--- src/rtl/ip_im2colconv_strip_gen_if.sv ---
// Memory-side bus of the im2col strip convolver: the fmap read port and the result write port.
// The master side belongs to the convolver; the slave side belongs to the BRAMs.
interface ip_im2colconv_strip_gen_if #(
    parameter int DATA_W = 9,
    parameter int ACC_W  = 23,
    parameter int ADDR_W = 16
);
    logic              fmap_rd_en;
    logic [ADDR_W-1:0] fmap_addr;
    logic [DATA_W-1:0] fmap_data;
    logic              out_we;
    logic [ADDR_W-1:0] out_addr;
    logic [ACC_W-1:0]  out_data;

    modport master (
        output fmap_rd_en, fmap_addr, out_we, out_addr, out_data,
        input  fmap_data
    );
    modport slave (
        input  fmap_rd_en, fmap_addr, out_we, out_addr, out_data,
        output fmap_data
    );
endinterface

--- src/rtl/ip_im2colconv_strip_gen.sv ---
// Strip convolver: slides a KxK kernel over an IMG_W x STRIP_H strip, fetching each patch
// im2col-style through a fixed-latency read port and accumulating it with one MAC.
module ip_im2colconv_strip_gen #(
    parameter int DATA_W  = 9,
    parameter int K       = 3,
    parameter int IMG_W   = 224,
    parameter int STRIP_H = 30,
    parameter int STRIDE  = 1,
    parameter int RD_LAT  = 2,
    parameter int ACC_W   = 23,
    parameter int ADDR_W  = 16
) (
    input  logic                  i_clk,
    input  logic                  i_reset,
    input  logic                  i_start,
    input  logic                  i_kernel_read_complete,
    input  logic                  i_relu_en,
    input  logic [K*K*DATA_W-1:0] i_kernel_flat,
    output logic                  o_busy,
    output logic                  o_done,
    ip_im2colconv_strip_gen_if.master bus
);
    localparam int NTAP = K*K;
    localparam int TW   = (NTAP > 1) ? $clog2(NTAP) : 1;
    localparam int KXW  = (K > 1) ? $clog2(K) : 1;
    localparam int WW   = (RD_LAT > 1) ? $clog2(RD_LAT) : 1;
    localparam int CW   = $clog2(IMG_W + STRIDE + 1);
    localparam int RW   = $clog2(STRIP_H + STRIDE + 1);

    localparam logic [TW-1:0]     TAP_LAST  = TW'(NTAP - 1);
    localparam logic [KXW-1:0]    KX_LAST   = KXW'(K - 1);
    localparam logic [WW-1:0]     WAIT_LOAD = WW'(RD_LAT - 1);
    localparam logic [CW-1:0]     COL_LAST  = CW'(IMG_W - K);
    localparam logic [RW-1:0]     ROW_LAST  = RW'(STRIP_H - K);
    localparam logic [CW-1:0]     COL_STEP  = CW'(STRIDE);
    localparam logic [RW-1:0]     ROW_STEP  = RW'(STRIDE);
    localparam logic [ADDR_W-1:0] TAP_WRAP  = ADDR_W'(IMG_W - K + 1);
    localparam logic [ADDR_W-1:0] ORG_STEP  = ADDR_W'(STRIDE);
    localparam logic [ADDR_W-1:0] LINE_STEP = ADDR_W'(STRIDE * IMG_W);

    typedef enum logic [2:0] {S_IDLE, S_ISSUE, S_WAIT, S_WRITE, S_DONE} state_t;

    state_t                   r_state;
    logic signed [DATA_W-1:0] r_kern [NTAP];
    logic                     r_relu;
    logic [RW-1:0]            r_row;
    logic [CW-1:0]            r_col;
    logic [ADDR_W-1:0]        r_line_base;
    logic [ADDR_W-1:0]        r_org;
    logic [TW-1:0]            r_tap;
    logic [KXW-1:0]           r_kx;
    logic [WW-1:0]            r_wcnt;
    logic [RD_LAT-1:0]        r_vld;
    logic [TW-1:0]            r_tapq [RD_LAT];
    logic signed [ACC_W-1:0]  r_acc;
    logic                     r_rd_en;
    logic [ADDR_W-1:0]        r_fmap_addr;
    logic                     r_out_we;
    logic [ADDR_W-1:0]        r_out_addr;
    logic [ACC_W-1:0]         r_out_data;
    logic                     r_busy;
    logic                     r_done;

    logic signed [DATA_W-1:0]   w_ktap;
    logic signed [DATA_W-1:0]   w_pix;
    logic signed [2*DATA_W-1:0] w_prod;
    logic signed [ACC_W-1:0]    w_acc_nx;
    logic [CW-1:0]              w_col_nx;
    logic [RW-1:0]              w_row_nx;
    logic [ADDR_W-1:0]          w_line_nx;
    logic                       w_start_ok;

    // Tap index travels with the read so the right kernel weight meets the returning pixel.
    assign w_ktap     = r_kern[r_tapq[RD_LAT-1]];
    assign w_pix      = $signed(bus.fmap_data);
    assign w_prod     = (2*DATA_W)'(w_pix) * (2*DATA_W)'(w_ktap);
    assign w_acc_nx   = r_acc + ACC_W'(w_prod);
    assign w_col_nx   = r_col + COL_STEP;
    assign w_row_nx   = r_row + ROW_STEP;
    assign w_line_nx  = r_line_base + LINE_STEP;
    assign w_start_ok = i_start && i_kernel_read_complete &&
                        (r_state == S_IDLE || r_state == S_DONE);

    always_ff @(posedge i_clk) begin
        if (i_reset) begin
            r_state     <= S_IDLE;
            for (int i = 0; i < NTAP; i++) r_kern[i] <= '0;
            r_relu      <= 1'b0;
            r_row       <= '0;
            r_col       <= '0;
            r_line_base <= '0;
            r_org       <= '0;
            r_tap       <= '0;
            r_kx        <= '0;
            r_wcnt      <= '0;
            r_vld       <= '0;
            for (int i = 0; i < RD_LAT; i++) r_tapq[i] <= '0;
            r_acc       <= '0;
            r_rd_en     <= 1'b0;
            r_fmap_addr <= '0;
            r_out_we    <= 1'b0;
            r_out_addr  <= '0;
            r_out_data  <= '0;
            r_busy      <= 1'b0;
            r_done      <= 1'b0;
        end else begin
            r_vld[0]  <= r_rd_en;
            r_tapq[0] <= r_tap;
            for (int i = 1; i < RD_LAT; i++) begin
                r_vld[i]  <= r_vld[i-1];
                r_tapq[i] <= r_tapq[i-1];
            end

            // No read of the current patch can have returned during its first ISSUE cycle.
            if (r_state == S_ISSUE && r_tap == '0)
                r_acc <= '0;
            else if (r_vld[RD_LAT-1])
                r_acc <= w_acc_nx;

            r_out_we <= 1'b0;

            case (r_state)
                S_IDLE, S_DONE: begin
                    if (w_start_ok) begin
                        for (int i = 0; i < NTAP; i++)
                            r_kern[i] <= $signed(i_kernel_flat[i*DATA_W +: DATA_W]);
                        r_relu      <= i_relu_en;
                        r_done      <= 1'b0;
                        r_busy      <= 1'b1;
                        r_row       <= '0;
                        r_col       <= '0;
                        r_line_base <= '0;
                        r_org       <= '0;
                        r_tap       <= '0;
                        r_kx        <= '0;
                        r_fmap_addr <= '0;
                        r_out_addr  <= '0;
                        r_rd_en     <= 1'b1;
                        r_state     <= S_ISSUE;
                    end
                end
                S_ISSUE: begin
                    if (r_tap == TAP_LAST) begin
                        r_rd_en <= 1'b0;
                        r_wcnt  <= WAIT_LOAD;
                        r_state <= S_WAIT;
                    end else begin
                        r_tap <= r_tap + TW'(1);
                        if (r_kx == KX_LAST) begin
                            r_kx        <= '0;
                            r_fmap_addr <= r_fmap_addr + TAP_WRAP;
                        end else begin
                            r_kx        <= r_kx + KXW'(1);
                            r_fmap_addr <= r_fmap_addr + ADDR_W'(1);
                        end
                    end
                end
                S_WAIT: begin
                    // Final product lands this cycle, so the result uses the next accumulator value.
                    if (r_wcnt == '0) begin
                        r_out_we   <= 1'b1;
                        r_out_data <= (r_relu && w_acc_nx[ACC_W-1]) ? '0 : w_acc_nx;
                        r_state    <= S_WRITE;
                    end else begin
                        r_wcnt <= r_wcnt - WW'(1);
                    end
                end
                S_WRITE: begin
                    r_tap <= '0;
                    r_kx  <= '0;
                    if (w_col_nx > COL_LAST) begin
                        if (w_row_nx > ROW_LAST) begin
                            r_busy  <= 1'b0;
                            r_done  <= 1'b1;
                            r_state <= S_DONE;
                        end else begin
                            r_row       <= w_row_nx;
                            r_col       <= '0;
                            r_line_base <= w_line_nx;
                            r_org       <= w_line_nx;
                            r_fmap_addr <= w_line_nx;
                            r_out_addr  <= r_out_addr + ADDR_W'(1);
                            r_rd_en     <= 1'b1;
                            r_state     <= S_ISSUE;
                        end
                    end else begin
                        r_col       <= w_col_nx;
                        r_org       <= r_org + ORG_STEP;
                        r_fmap_addr <= r_org + ORG_STEP;
                        r_out_addr  <= r_out_addr + ADDR_W'(1);
                        r_rd_en     <= 1'b1;
                        r_state     <= S_ISSUE;
                    end
                end
                default: r_state <= S_IDLE;
            endcase
        end
    end

    assign bus.fmap_rd_en = r_rd_en;
    assign bus.fmap_addr  = r_fmap_addr;
    assign bus.out_we     = r_out_we;
    assign bus.out_addr   = r_out_addr;
    assign bus.out_data   = r_out_data;
    assign o_busy         = r_busy;
    assign o_done         = r_done;
endmodule
--- src/flat_wrapper.sv ---
// flat-port wrapper written by rule: the top's interface ports become plain ports
module ip_im2colconv_strip_gen_flat 
#(
    parameter int DATA_W  = 9,
    parameter int K       = 3,
    parameter int IMG_W   = 224,
    parameter int STRIP_H = 30,
    parameter int STRIDE  = 1,
    parameter int RD_LAT  = 2,
    parameter int ACC_W   = 23,
    parameter int ADDR_W  = 16
)
  (i_clk, i_reset, i_start, i_kernel_read_complete, i_relu_en, i_kernel_flat, o_busy, o_done, bus_fmap_rd_en, bus_fmap_addr, bus_out_we, bus_out_addr, bus_out_data, bus_fmap_data);
  ip_im2colconv_strip_gen_if #(.DATA_W(DATA_W), .ACC_W(ACC_W), .ADDR_W(ADDR_W)) bus_i ();
  input  logic i_clk;
  input  logic i_reset;
  input  logic i_start;
  input  logic i_kernel_read_complete;
  input  logic i_relu_en;
  input  logic [K*K*DATA_W-1:0] i_kernel_flat;
  output logic o_busy;
  output logic o_done;
  output wire logic [$bits(bus_i.fmap_rd_en)-1:0] bus_fmap_rd_en;
  output wire logic [$bits(bus_i.fmap_addr)-1:0] bus_fmap_addr;
  output wire logic [$bits(bus_i.out_we)-1:0] bus_out_we;
  output wire logic [$bits(bus_i.out_addr)-1:0] bus_out_addr;
  output wire logic [$bits(bus_i.out_data)-1:0] bus_out_data;
  input wire logic [$bits(bus_i.fmap_data)-1:0] bus_fmap_data;
  assign bus_fmap_rd_en = bus_i.fmap_rd_en;
  assign bus_fmap_addr = bus_i.fmap_addr;
  assign bus_out_we = bus_i.out_we;
  assign bus_out_addr = bus_i.out_addr;
  assign bus_out_data = bus_i.out_data;
  assign bus_i.fmap_data = bus_fmap_data;
  ip_im2colconv_strip_gen #(.DATA_W(DATA_W), .K(K), .IMG_W(IMG_W), .STRIP_H(STRIP_H), .STRIDE(STRIDE), .RD_LAT(RD_LAT), .ACC_W(ACC_W), .ADDR_W(ADDR_W)) u_core (.i_clk(i_clk), .i_reset(i_reset), .i_start(i_start), .i_kernel_read_complete(i_kernel_read_complete), .i_relu_en(i_relu_en), .i_kernel_flat(i_kernel_flat), .o_busy(o_busy), .o_done(o_done), .bus(bus_i));
endmodule
--- config.mk ---
export PLATFORM = ihp-sg13g2
export DESIGN_NAME = ip_im2colconv_strip_gen_flat
export DESIGN_NICKNAME = d
export VERILOG_FILES = /design/src/rtl/ip_im2colconv_strip_gen_if.sv /design/src/rtl/ip_im2colconv_strip_gen.sv /design/src/flat_wrapper.sv
export SDC_FILE = /design/constraint.sdc
export NUM_CORES = 1
export LEC_CHECK = 0
export BUFFER_PORTS_ARGS = -buffer_cell sg13g2_buf_2
export CAP_MARGIN = 20
export CORE_MARGIN = 35
export CORE_UTILIZATION = 50
export DETAILED_ROUTE_END_ITERATION = 16
export HOLD_SLACK_MARGIN = 0.1
export PLACE_DENSITY = 0.78
export SLEW_MARGIN = 10
export SYNTH_ARGS = -nofsm -noshare
export SYNTH_HDL_FRONTEND = slang
export SYNTH_SLANG_ARGS = --single-unit
--- constraint.sdc ---
create_clock -name i_clk -period 3.9 [get_ports i_clk]
set_input_delay 0.78 -clock i_clk [delete_from_list [all_inputs] [get_ports i_clk]]
set_output_delay 0.78 -clock i_clk [all_outputs]
set_load 0.01 [all_outputs]
# After elaboration in Yosys (flattened, before gate mapping)
# Memories as Yosys holds them, arrays and structs flattened.
# Index checks and enable logic that the tools add are counted.
# Widths: inputs -> output; s select.
dict set report totals {
  mem_bits_rw 89
  elab_cells 152
  n_memories 2
  output_inout_bits 59
  input_bits 95
  register_bits 140
}
# memory depth width read_ports rd_clocked_by_memory_dff wr line
set mem_list {}
lappend mem_list {u_core.r_kern 9 9 1 0 9 ip_im2colconv_strip_gen.sv:44} ;# logic signed [DATA_W-1:0] r_kern [NTAP];
lappend mem_list {u_core.r_tapq 2 4 2 0 2 ip_im2colconv_strip_gen.sv:54} ;# logic [TW-1:0] r_tapq [RD_LAT];
dict set report classes {
  muxes 68
  mul 1
  n_addsub 11
  bitwise 13
  reduce_logical 23
  eq_ne 14
  magnitude_cmp 2
}
# operator count
set op_table {}
lappend op_table {{$mux 16} 8}
lappend op_table {{$pmux 16 s2} 3}
lappend op_table {{$mux 9} 9}
lappend op_table {{$add 16x1->16 const B} 3}
lappend op_table {{$pmux 16 s3} 1}
lappend op_table {{$add 16x8->16 const B} 2}
lappend op_table {{$mux 8} 3}
lappend op_table {{$add 23x18->23} 1}
lappend op_table {{$mux 23} 1}
lappend op_table {{$mux 1} 19}
lappend op_table {{$mul 9x9->18} 1}
lappend op_table {{$mux 4} 4}
lappend op_table {{$pmux 8 s2} 1}
lappend op_table {{$reduce_and 4->1} 4}
lappend op_table {{$mux 3} 5}
lappend op_table {{$mux 5} 3}
lappend op_table {{$pmux 3 s4} 1}
lappend op_table {{$pmux 4 s3} 1}
lappend op_table {{$or 1x1->1} 11}
lappend op_table {{$pmux 5 s2} 1}
lappend op_table {{$reduce_and 3->1} 3}
lappend op_table {{$add 8x1->8 const B} 1}
lappend op_table {{$gt 8x8->1 const B} 1}
lappend op_table {{$ne 2x2->1 const B} 4}
lappend op_table {{other kinds (25)} 41}

# Logic depth before layout (Yosys ltp)
# Gate-level depths: netlist of the first run.
dict set report logic_depth {
  ltp_word 8
  mapped_depth 37
  depth_no_buf 22
}

# Worst setup path after synthesis of the first run
# No wires, ideal clock.
dict set report synth_timing {
  path_type {input -> register}
  from {in bus_fmap_data[1]}
  to {reg u_core.r_out_data[13], in the netlist u_core.bus.out_data[13]}
  cell_stages 31
  setup_ns 0.122
  slack_ns -0.160
  required_time_ns 3.778
  arrival_ns 3.938
  n_path_buf 12
  cell_sequence {buf_1 o21ai_1 buf_2 xnor2_1 mux2_1 buf_2 and2_1 buf_1 and3_1 buf_1 nor2_1 buf_1 a221oi_1 nand3b_1 buf_1 and4_1 a221oi_1 a221oi_1 buf_2 o21ai_1 a21oi_2 a21o_2 buf_8 a21oi_2 nor4_2 mux2_2 buf_8 nand3b_1 buf_4 buf_8 o21ai_1}
}
dict set report synth_between {
  elab_chain_len 4
}
# item line
set synth_rtl {}
lappend synth_rtl {{from (decl)} flat_wrapper.sv:28} ;# input wire logic [$bits(bus_i.fmap_data)-1:0] bus_fmap_data;
lappend synth_rtl {{$mul 9x9->18 *} ip_im2colconv_strip_gen.sv:76} ;# assign w_prod = (2*DATA_W)'(w_pix) * (2*DATA_W)'(w_ktap);
lappend synth_rtl {{$add 23x18->23 *} ip_im2colconv_strip_gen.sv:77} ;# assign w_acc_nx = r_acc + ACC_W'(w_prod);
lappend synth_rtl {{$logic_and 1x1->1} ip_im2colconv_strip_gen.sv:162} ;# r_out_data <= (r_relu && w_acc_nx[ACC_W-1]) ? '0 : w_acc_nx;
lappend synth_rtl {{$mux 23 *} ip_im2colconv_strip_gen.sv:162}
lappend synth_rtl {{to (signal assigned)} ip_im2colconv_strip_gen.sv:162}
lappend synth_rtl {{to (decl)} ip_im2colconv_strip_gen.sv:60} ;# logic [ACC_W-1:0] r_out_data;
# Every way passes the cells marked *; elsewhere a longest branch is shown, timed or not.
# A chain may end at the register's enable or synchronous reset.

==> results of run 1 <==
[report_power, final]
| part | internal [mW] | switching [mW] | total (mW) |
|---|---|---|---|
| combinational | 0.424 | 0.585 | 1.01 |
| clock | 1.13 | 0.659 | 1.79 |
| sequential | 3.17 | 0.0244 | 3.20 |
| total | 4.73 | 1.27 | 6.00 |
[repair_timing]
item                                   in CTS  in global routing
endpoints found under the hold margin       0                  0
pin swaps                                  89                 90
gates resized for setup                    39                 28
setup endpoints to repair                  31                 33
setup buffers                              62                 35
cloned                                      0                  0
[state kept, by name (all words and copies together) (netlist names), 2 cells and up]
| name | count |
|---|---|
| u_core.bus.fmap_addr | 16 |
| u_core.bus.out_addr | 16 |
| u_core.bus.out_data | 23 |
| u_core.r_acc | 23 |
| u_core.r_col | 8 |
| u_core.r_kern | 81 |
| u_core.r_kx | 2 |
| u_core.r_line_base | 11 |
| u_core.r_org | 16 |
| u_core.r_row | 5 |
| u_core.r_state | 3 |
| u_core.r_tap | 4 |
| u_core.r_tapq | 8 |
| u_core.r_vld | 2 |
[final cells by class]
type	instances	area, µm²	share of cell area [%]
Tie cell	224	1630	4.01
Clock buffer	33	1390	3.42
Timing Repair Buffer	843	6790	16.7
Multi-Input combinational cell	1924	19400	47.9
Inverter	62	337	0.832
Sequential cell	224	11000	27.1
[synth_stat cells, types with 2 or more instances]
master,number
a21o_1,64
a21oi_1,262
a21oi_2,8
a221oi_1,42
a22oi_1,54
and2_1,56
and3_1,19
and4_1,13
buf_1,228
buf_16,2
buf_2,43
buf_4,11
buf_8,8
dfrbpq_1,224
inv_1,62
mux2_1,34
mux4_1,7
nand2_1,349
nand2_2,3
nand2b_1,44
nand3_1,88
nand3b_1,15
nand4_1,34
nor2_1,228
nor2_2,4
nor2b_1,41
nor3_1,57
nor4_1,13
nor4_2,4
o21ai_1,208
or2_1,26
or3_1,15
or4_1,8
xnor2_1,153
xor2_1,70
[path summary, 6_finish.rpt]
kind	start	endpoint	cells after the start
setup / recovery	u_core.r_tapq[0][6]$_SDFF_PP0_	u_core.bus.out_data[7]$_SDFFE_PP0P_	31
hold / removal	u_core.r_tapq[0][1]$_SDFF_PP0_	u_core.r_tapq[0][5]$_SDFF_PP0_	1
setup reg to reg	u_core.r_tapq[0][6]$_SDFF_PP0_	u_core.bus.out_data[7]$_SDFFE_PP0P_	31
hold reg to reg	u_core.r_tapq[0][1]$_SDFF_PP0_	u_core.r_tapq[0][5]$_SDFF_PP0_	1
[cells by family after synthesis]
kind of cell	after synthesis	share of synthesized area, %
AND/OR/NAND/NOR	1020	26.2
multiplexers	42	2.74
AO/OA/AOI/OAI	639	19.4
flip-flops	224	33.2
XOR/XNOR	223	9.81
other	1	0.0220
buffers and inverters	354	8.55
[metal layers]
layer	up-vias	global-route usage (%)	share of wire, %
Metal4	19	0.361	6.2
Metal5	-	0	0.15
Metal3	797	13.2	40
Metal1	10000	-	-
Metal2	8676	23.9	53
[stage by stage]
| step | hold WS [ps] | std cells | util [%] | cell area (µm²) |
|---|---|---|---|---|
| finish | 254 | 3310 | 62.3 | 40500 |
| global route | 264 | 3310 | 62.3 | 40500 |
| CTS | 257 | 3281 | 61.8 | 40200 |
| detailed placement | 251 | 3192 | 58.8 | 38200 |
| global placement | 252 | 3192 | 58.8 | 38200 |
| floorplan | 246 | 2726 | - | 34800 |
==> impl_results.md, run 1 <==
- Final Net Count: approximately 3,400
- Outcome: complete, but fails checks
- Slowest cell on crit path: xor2_1
- MaxCap Viol Count: 0
- Yosys warnings: 8
- DRC: 0
- Critical path launch point type: flip-flop
- Num rows: 67
- Failing checks: negative setup slack
- Register area share after synthesis: 33.2%
- Clock Sinks: between 200 and 250
- Worst Setup End Kind: flip-flop
- First-pass GRT wire length: about 120,000 µm
- DR WL Metal3: ~31,000 µm
- Tap Count: 0
- Clock Path Buffers: 3
- Grt total ovfl: 0
- Post-route ant nets: 0
- Setup violators final: 31
- Kind of critical path: reg2reg
- Largest cells by area after synthesis: dfrbpq_1 33%, nand2_1 7.7%, a21oi_1 7.2%
- Routed Metal2 length: around 41,000 µm
- Commonest non-fill, non-tap cells in the layout: 600 x buf_1, 345 x nand2_1, 245 x a21oi_1
- Metal4 Wirelength: 4770 µm
- Pleak: 1730 nW
- Worst EP arrival: 4420 ps
- IO Pins: 154
- Ant diodes: 0
- WP buf/inv: 9
- Period utilization: 109%
- Die X: about 330 µm
- Required time of the critical path: ~4100 ps
- H-tree depth: 2
- Main synth FF type: dfrbpq_1
- Tightest Pin Transition: ~420 ps
- Synth unique cells: 41
- Crit Path Max Fanout: 8
- Most Frequent Cell on Critical Path: buf_2
- First-pass DRT Iterations: 5
- Crit path max-delay family: simple AND/OR/NAND/NOR gates
- Area leader, netlist: dfrbpq_1
- HPWL after DPL: 63,400 µm
- Fin crit period: 4250 ps
- Mapped Avg Cell Area: 13.2 µm²
- Mapped Cells: 2,503
- I/O Buffers: 153
- Seq cells post-synth: around 220
- Min-delay worst type: reg2reg
- Clock skew: 8.53 ps
- Initial antenna violation count: 0
- P&R area growth vs syn: 22.8%
- CTS tree: done
- Routed wire per std cell: 23.4 µm
- Core box area: between 60,000 and 70,000 µm²
- Vias in the first global route: 18,600
- Slew Viols, Final: 0
- Worst skew pair latency: 310 ps
- Max-fanout violation count: 0
- Setup WS pre-CTS: -336 ps
- Top-area cell type share of the netlist area: approximately a third
- VDD IR max: 0.00229 V
- RSZ-0062 raised after global routing: true
- Post-DR vias/cell: a little under 6
- Reg clk slew, reported paths: 30 ps
- Synthesized area: 33,000 µm²
- Fill count: 3,519
- DR vias: 19,500
- Overall Global Routing Usage: 9.09%
- Die Area: approximately 110,000 µm²
- Final hold vios: 0
- Fraction of layout cells with a size suffix above 1: 10.4%
- Final worst setup slack: -351 ps
- Initial Utilization: 50.8%
- Commonest non-fill, non-tap cell in the layout: buf_1
- CTS Buf Count: 33
- Slew headroom: 83.4%
- Power per cell area: 148 nW/µm²
- Max incr delay on CP: between 200 and 250 ps
- Setup total negative slack: -8140 ps
- Gpl congestion: between 0.5 and 0.6
- Overall power: 6.00 mW
- Initial DRC count: 1,286
- Largest net degree at the start of global routing: 9
- Final wirelength: 77,400 µm
- Reg2Reg Setup Slack: -350 ps
- Peak Freq: approximately 240 MHz
- Clock Tree Root: buf_8
- Hold_buf cts: 0
- Die Y: 327 µm
Power figures use the tool's default switching activity.
==> run 2: changes to the inputs <==
--- a/config.mk
+++ b/config.mk
@@ -5,13 +5,13 @@
 export SDC_FILE = /design/constraint.sdc
 export NUM_CORES = 1
 export LEC_CHECK = 0
-export BUFFER_PORTS_ARGS = -buffer_cell sg13g2_buf_2
 export CAP_MARGIN = 20
 export CORE_MARGIN = 35
 export CORE_UTILIZATION = 50
 export DETAILED_ROUTE_END_ITERATION = 16
+export DONT_BUFFER_PORTS = 1
 export HOLD_SLACK_MARGIN = 0.1
-export PLACE_DENSITY = 0.78
+export PLACE_DENSITY = 0.75
 export SLEW_MARGIN = 10
 export SYNTH_ARGS = -nofsm -noshare
 export SYNTH_HDL_FRONTEND = slang
==> run 2 against run 1 <==
Via count decreased by 5.2%. Critical path depth increased by 5. Die area unchanged. Hold slack about the same. The flow still finishes with violations (negative setup slack). Core utilization decreased by 3.8 points. Combinational power decreased by 9.8%. Critical path type unchanged. Highest routed layer unchanged. Sequential power about the same. Total power decreased by 1.5%. Clock-buffer cell count unchanged. First-iteration DRC count decreased by 10%. Final area decreased by 6.2%. Final cell count decreased by 9.3%.
==> impl_results.md, run 2 (synthesized netlist as in run 1, its figures left out) <==
- Hold_ws: 255 ps (+0.473 ps)
- Outcome: complete, but fails checks
- Clock Path Buffers: 3 (unchanged)
- DR vias: 18,500 (-5.2%)
- CTS tree: done
- Depth of the worst register-to-register path: 36 (+16%)
- Commonest non-fill, non-tap cells in the layout: 456 x buf_1, 348 x nand2_1, 248 x a21oi_1
- CTS Buf Count: 33 (unchanged)
- Overall power: 5.91 mW (-1.5%)
- DRC: 0 (unchanged)
- First-pass DRT Iterations: 5 (unchanged)
- Max FFs per register: 81 (unchanged)
- Core box area: 65,000 µm² (unchanged)
- Final Net Count: 3,100 (-9.0%)
- Tightest Pin Transition: 791 ps (+376 ps)
- Required time of the critical path: 4080 ps (about the same)
- Worst skew pair latency: 310 ps (about the same)
- Clock Tree Root: buf_8
- Gpl congestion: 0.544 (+0.78%)
- P&R area growth vs syn: 15.3%
- Kind of critical path: reg2reg
- Largest net degree at the start of global routing: 159 (+150)
- Fraction of layout cells with a size suffix above 1: 5.63% (-4.7 points)
- Slew headroom: 68.5% (-15 points)
- Final worst setup slack: -362 ps (-10.7 ps)
- Overall Global Routing Usage: 8.79% (-0.30 points)
- Die Y: 327 µm (unchanged)
- Fin crit period: 4260 ps (+10.7 ps)
- Cells after DPL: 2,920 (-8.5%)
- Slew Viols, Final: 0 (unchanged)
- Commonest non-fill, non-tap cell in the layout: buf_1
- WP buf/inv: 17 (+8)
- Post-DR vias/cell: 6.16 (+4.4%)
- Min-delay worst type: reg2reg
- Grt total ovfl: 0 (unchanged)
- Clock skew: 7.03 ps (-1.50 ps)
- Period utilization: 109% (+0.27 points)
- RSZ-0062 raised after global routing: true
- Max-fanout violation count: 0 (unchanged)
- Final wirelength: 75,100 µm (-3.0%)
- Vias in the first global route: 17,400 (-6.7%)
- Worst Hold End: u_core.r_tapq[0][7]$_SDFF_PP0_
- Hold_buf cts: 0 (unchanged)
- Ant diodes: 0 (unchanged)
- Pleak: 1870 nW (+7.8%)
- Crit Path Max Fanout: 7 (-1)
- Routed wire per std cell: 25.0 µm (+7.0%)
- First-pass GRT wire length: 116,000 µm (-3.8%)
- Critical path launch point type: flip-flop
- Num rows: 67 (unchanged)
- VDD IR max: 0.00302 V (+32%)
- Crit path max-delay family: buffers and inverters
- Tap Count: 0 (unchanged)
- Reg with most FFs: u_core.r_kern
- Peak Freq: 235 MHz (-0.25%)
- Failing checks: negative setup slack
- Slowest cell on crit path: xor2_1
- I/O Buffers: 0 (-100%)
- Hold Crit Start: u_core.r_tapq[0][3]$_SDFF_PP0_
- Hold path cells: 1 (unchanged)
- Die Area: 107,000 µm² (unchanged)
- Max incr delay on CP: 230 ps (+20 ps)
- Worst Setup End Kind: flip-flop
- Reg2Reg Setup Slack: -360 ps (about the same)
- Most Frequent Cell on Critical Path: buf_1
- Final hold vios: 0 (unchanged)
- Worst reg2reg path startpoint: u_core.r_tapq[0][6]$_SDFF_PP0_
- Placed cell area: 36,000 µm² (-5.8%)
- MaxCap Viol Count: 0 (unchanged)
- Design area: 38,000 µm² (-6.2%)
- Initial Utilization: 50.8% (unchanged)
- HPWL after DPL: 61,000 µm (-3.7%)
- IO Pins: 154 (unchanged)
- Worst EP arrival: 4440 ps (+20 ps)
- Setup WS pre-CTS: -327 ps (+8.50 ps)
- Initial DRC count: 1,151 (-10%)
- H-tree depth: 2 (unchanged)
- Initial antenna violation count: 0 (unchanged)
- Fill count: 3,567 (+1.4%)
- Post-route ant nets: 0 (unchanged)
- Layout Cells excl Fill: 3,003 (-9.3%)
- Reg clk slew, reported paths: 30 ps (about the same)
- Clock Sinks: 224 (unchanged)
- Worst R2R End: u_core.bus.out_data[8]$_SDFFE_PP0P_
- Setup violators final: 33 (+6.5%)
- Die X: 327 µm (unchanged)
- Power per cell area: 155 nW/µm² (+5.0%)
-- run 2: cell count changes in the layout (fill, tap and decap cells not counted), sizes merged --
cell  delta
buf    -307
-- run 2: worst max-delay path by stage --
stage,startpoint,slack [ps],cells after the start,to
floorplan,bus_fmap_data[1],-6,31,u_core.bus.out_data[13]$_SDFFE_PP0P_
global placement,u_core.r_tapq[0][6]$_SDFF_PP0_,-180,30,u_core.bus.out_data[15]$_SDFFE_PP0P_
detailed placement,u_core.r_tapq[0][6]$_SDFF_PP0_,-330,28,u_core.bus.out_data[19]$_SDFFE_PP0P_
CTS,u_core.r_tapq[0][6]$_SDFF_PP0_,-200,29,u_core.bus.out_data[17]$_SDFFE_PP0P_
global route,u_core.r_tapq[0][6]$_SDFF_PP0_,-570,28,u_core.bus.out_data[19]$_SDFFE_PP0P_
finish,u_core.r_tapq[0][6]$_SDFF_PP0_,-360,36,u_core.bus.out_data[8]$_SDFFE_PP0P_
-- run 2: area by class of cell --
cell class / count / area, µm² / area share (%)
clock buffer: 33 / 1390 / 3.65
inverter: 62 / 337 / 0.887
multi-input combinational: 1924 / 19400 / 50.9
sequential: 224 / 11000 / 28.9
tie: 224 / 1630 / 4.27
timing repair buffer: 536 / 4340 / 11.4
-- run 2: layer usage --
layer	wire length [µm]	track usage, %	vias up
Metal1	-	-	9417
Metal4	4960	0.498	22
Metal2	39800	22.9	8236
Metal5	60	0	-
Metal3	30200	12.8	810
-- run 2: report_power, final --
group / internal [mW] / total, mW / switching, mW
Sequential: 3.17 / 3.20 / 0.0260
Clock: 1.13 / 1.80 / 0.667
Combinational: 0.375 / 0.911 / 0.536
Total: 4.68 / 5.91 / 1.23
-- run 2: repair_timing --
action / in CTS / in global routing
setup buffers: 30 / 22
pin swaps: 50 / 35
setup endpoints to repair: 32 / 36
resized for setup: 27 / 19
-- run 2: metrics by stage --
stage | util, % | setup TNS, ps
after floorplan | - | -51.1
after global placement | 55.4 | -3640
after detailed placement | 55.4 | -8480
after CTS | 58.1 | -4790
after global routing | 58.5 | -16780
final | 58.5 | -8420
==> run 3: changes to the inputs <==
--- a/config.mk
+++ b/config.mk
@@ -6,7 +6,7 @@
 export NUM_CORES = 1
 export LEC_CHECK = 0
 export CAP_MARGIN = 20
-export CORE_MARGIN = 35
+export CORE_MARGIN = 17
 export CORE_UTILIZATION = 50
 export DETAILED_ROUTE_END_ITERATION = 16
 export DONT_BUFFER_PORTS = 1
==> run 3 against run 2 <==
The flow still finishes with violations (negative setup slack). Clock skew grew 7.5 ps. Final area shrank 0.46%. Register-to-register slack gained 40 ps. Die area shrank 21%. Hold slack lost 0.72 ps.
==> impl_results.md, run 3 (synthesized netlist as in run 1, its figures left out) <==
- Outcome: complete, but fails checks
- Failing checks: negative setup slack
- Gate power share: 15.4% (about the same)
- Core box area: 64,900 µm² (-0.19%)
- Die Y: 291 µm (-11%)
- CTS tree: done
- Clock Path Buffers: 3 (unchanged)
- Setup total negative slack: -7350 ps (+1070 ps)
- Slew Viols, Final: 0 (unchanged)
- Critical path launch point type: flip-flop
- Worst EP arrival: 4380 ps (-60 ps)
- Max FFs per register: 81 (unchanged)
- P&R area growth vs syn: 14.7%
- H-tree depth: 2 (unchanged)
- DR vias: 18,300 (-1.2%)
- MaxCap Viol Count: 0 (unchanged)
- Seq pwr share: 54.3% (+0.2 points)
- Internal: 4.68 mW (about the same)
- Gpl congestion: 0.508 (-6.7%)
- Slowest cell on crit path: or4_1
- VDD IR max: 0.00844 V (+180%)
- Crit path max-delay family: compound AO/OA/AOI/OAI gates
- Max-fanout violation count: 0 (unchanged)
- Util after Layout: 58.3% (-0.16 points)
- Tap Count: 0 (unchanged)
- Required time of the critical path: 4070 ps (about the same)
- Post-route ant nets: 0 (unchanged)
- RSZ-0062 raised after global routing: true
- Worst R2R End: u_core.bus.out_data[1]$_SDFFE_PP0P_
- Fin crit period: 4220 ps (-43.4 ps)
- Die Area: 84,600 µm² (-21%)
- CTS Buf Count: 33 (unchanged)
- Power per cell area: 156 nW/µm² (+0.13%)
- Multi-input gate area: 19,400 µm² (about the same)
- Worst skew pair latency: 310 ps (about the same)
- Ant diodes: 0 (unchanged)
- Most Frequent Cell on Critical Path: o21ai_1
- Cells after DPL: 2,902 (-0.62%)
- WP buf/inv: 6 (-11)
- Initial Utilization: 50.8% (+0.095 points)
- Routed wire per std cell: 23.7 µm (-5.3%)
- First-pass GRT wire length: 111,000 µm (-3.8%)
- Hold path cells: 1 (unchanged)
- First-pass DRT Iterations: 5 (unchanged)
- Fraction of power consumed by the clock network: 30.2% (-0.2 points)
- HPWL after DPL: 57,400 µm (-6.1%)
- Peak Freq: 237 MHz (+1.0%)
- Die X: 291 µm (-11%)
- Initial DRC count: 1,303 (+13%)
- Pleak: 1860 nW (-0.23%)
- Reg with most FFs: u_core.r_kern
- Initial antenna violation count: 0 (unchanged)
- Clock skew: 14.5 ps (+7.47 ps)
- Grt total ovfl: 0 (unchanged)
- Commonest non-fill, non-tap cells in the layout: 453 x buf_1, 347 x nand2_1, 248 x a21oi_1
- Fraction of layout cells with a size suffix above 1: 5.48% (-0.15 points)
- Num rows: 67 (unchanged)
- Min-delay worst type: reg2reg
- Kind of critical path: reg2reg
- Fill count: 3,626 (+1.7%)
- DRC: 0 (unchanged)
- Depth of the worst register-to-register path: 28 (-22%)
- I/O Buffers: 0 (unchanged)
- Tightest Pin Transition: 449 ps (-342 ps)
- Final Net Count: 3,090 (-0.32%)
- Reg2Reg Setup Slack: -320 ps (+40 ps)
- Commonest non-fill, non-tap cell in the layout: buf_1
- Switch share: 20.6% (-0.21 points)
- Crit Path Max Fanout: 8 (+1)
- Hold Crit Start: u_core.r_tapq[0][2]$_SDFF_PP0_
- Final wirelength: 70,900 µm (-5.6%)
- Max incr delay on CP: 240 ps (about the same)
- Worst Hold End: u_core.r_tapq[0][6]$_SDFF_PP0_
- IO Pins: 154 (unchanged)
- Worst reg2reg path startpoint: u_core.r_tapq[0][6]$_SDFF_PP0_
- Final worst setup slack: -318 ps (+43.4 ps)
- Clock Sinks: 224 (unchanged)
- Post-DR vias/cell: 6.10 (-0.92%)
- Final hold vios: 0 (unchanged)
- Period utilization: 108% (-1.1 points)
- Sequential Area: 11,000 µm² (about the same)
- Reg clk slew, reported paths: 30 ps (about the same)
- Slew headroom: 82.1% (+14 points)
- Overall Global Routing Usage: 10.6% (+1.9 points)
- Worst Setup End Kind: flip-flop
- Largest net degree at the start of global routing: 159 (unchanged)
- Layout Cells excl Fill: 2,993 (-0.33%)
- Clock Tree Root: buf_8
- Setup violators final: 32 (-3.0%)
- Sw Pwr: 1.21 mW (-1.3%)
- Vias in the first global route: 17,400 (+0.33%)
-- run 3: changes by cell type in the layout (fill, tap and decap cells not counted), sizes merged --
cell	before	now
buf	569	559
-- run 3: repair_timing --
| item | CTS | global route |
|---|---|---|
| setup endpoints to repair | 31 | 33 |
| hold buffers | 0 | 0 |
| setup buffers | 40 | 25 |
| pin swaps | 66 | 73 |
| resized for setup | 27 | 28 |
-- run 3: power by group through the flow --
stage / registers (mW) / logic (mW) / clock network [mW]
after floorplan: 3.21 / 0.642 / 0
after global placement: 3.23 / 0.817 / 0
after detailed placement: 3.23 / 0.854 / 0
after CTS: 3.20 / 0.876 / 1.80
after global routing: 3.20 / 1.00 / 1.88
final: 3.20 / 0.910 / 1.78
-- run 3: metrics by stage --
| stage | setup WS, ps | hold slack (ps) | area, µm² | total power [mW] |
|---|---|---|---|---|
| floorplan | -6.15 | 246 | 34800 | 3.85 |
| global placement | -71.0 | 253 | 35800 | 4.04 |
| detailed placement | -327 | 259 | 35800 | 4.08 |
| CTS | -172 | 260 | 37600 | 5.88 |
| global route | -522 | 270 | 37900 | 6.09 |
| finish | -318 | 254 | 37900 | 5.89 |
-- run 3: routing by layer --
layer	GRT usage (%)	share of wire (%)	wire length [µm]	up-vias
Metal5	0	0.023	16	-
Metal1	-	-	-	9376
Metal3	15.9	41	29400	656
Metal4	0.394	5.4	3820	6
Metal2	27.5	53	37700	8216
-- run 3: final cells by class --
cell class	count	share of cell area, %
Multi-Input combinational cell	1924	51.2
Sequential cell	224	29.0
Timing Repair Buffer	526	11.0
Tie cell	224	4.29
Clock buffer	33	3.66
Inverter	62	0.891
-- run 3: worst max-delay path by stage --
stage                                      endpoint  slack (ps)  depth (start not counted)                           start
2_1_floorplan  u_core.bus.out_data[13]$_SDFFE_PP0P_          -6                         31                bus_fmap_data[1]
3_5_place_dp    u_core.bus.out_data[1]$_SDFFE_PP0P_        -330                         26  u_core.r_tapq[0][4]$_SDFF_PP0_
5_1_grt         u_core.bus.out_data[1]$_SDFFE_PP0P_        -520                         29  u_core.r_tapq[0][6]$_SDFF_PP0_
4_1_cts        u_core.bus.out_data[18]$_SDFFE_PP0P_        -170                         26  u_core.r_tapq[0][6]$_SDFF_PP0_
6_report        u_core.bus.out_data[1]$_SDFFE_PP0P_        -320                         28  u_core.r_tapq[0][6]$_SDFF_PP0_
3_3_place_gp    u_core.bus.out_data[7]$_SDFFE_PP0P_         -70                         28  u_core.r_tapq[0][6]$_SDFF_PP0_
-- run 3: worst register-to-register path, delay by kind of cell, from the launching register on --
family / cells / stage delay [ps]
muxes: 1 / 160
DFF: 1 / 200
AOI/OAI and AO/OA: 16 / 2150
and+or+nand+nor: 5 / 900
buffers and inverters: 6 / 640
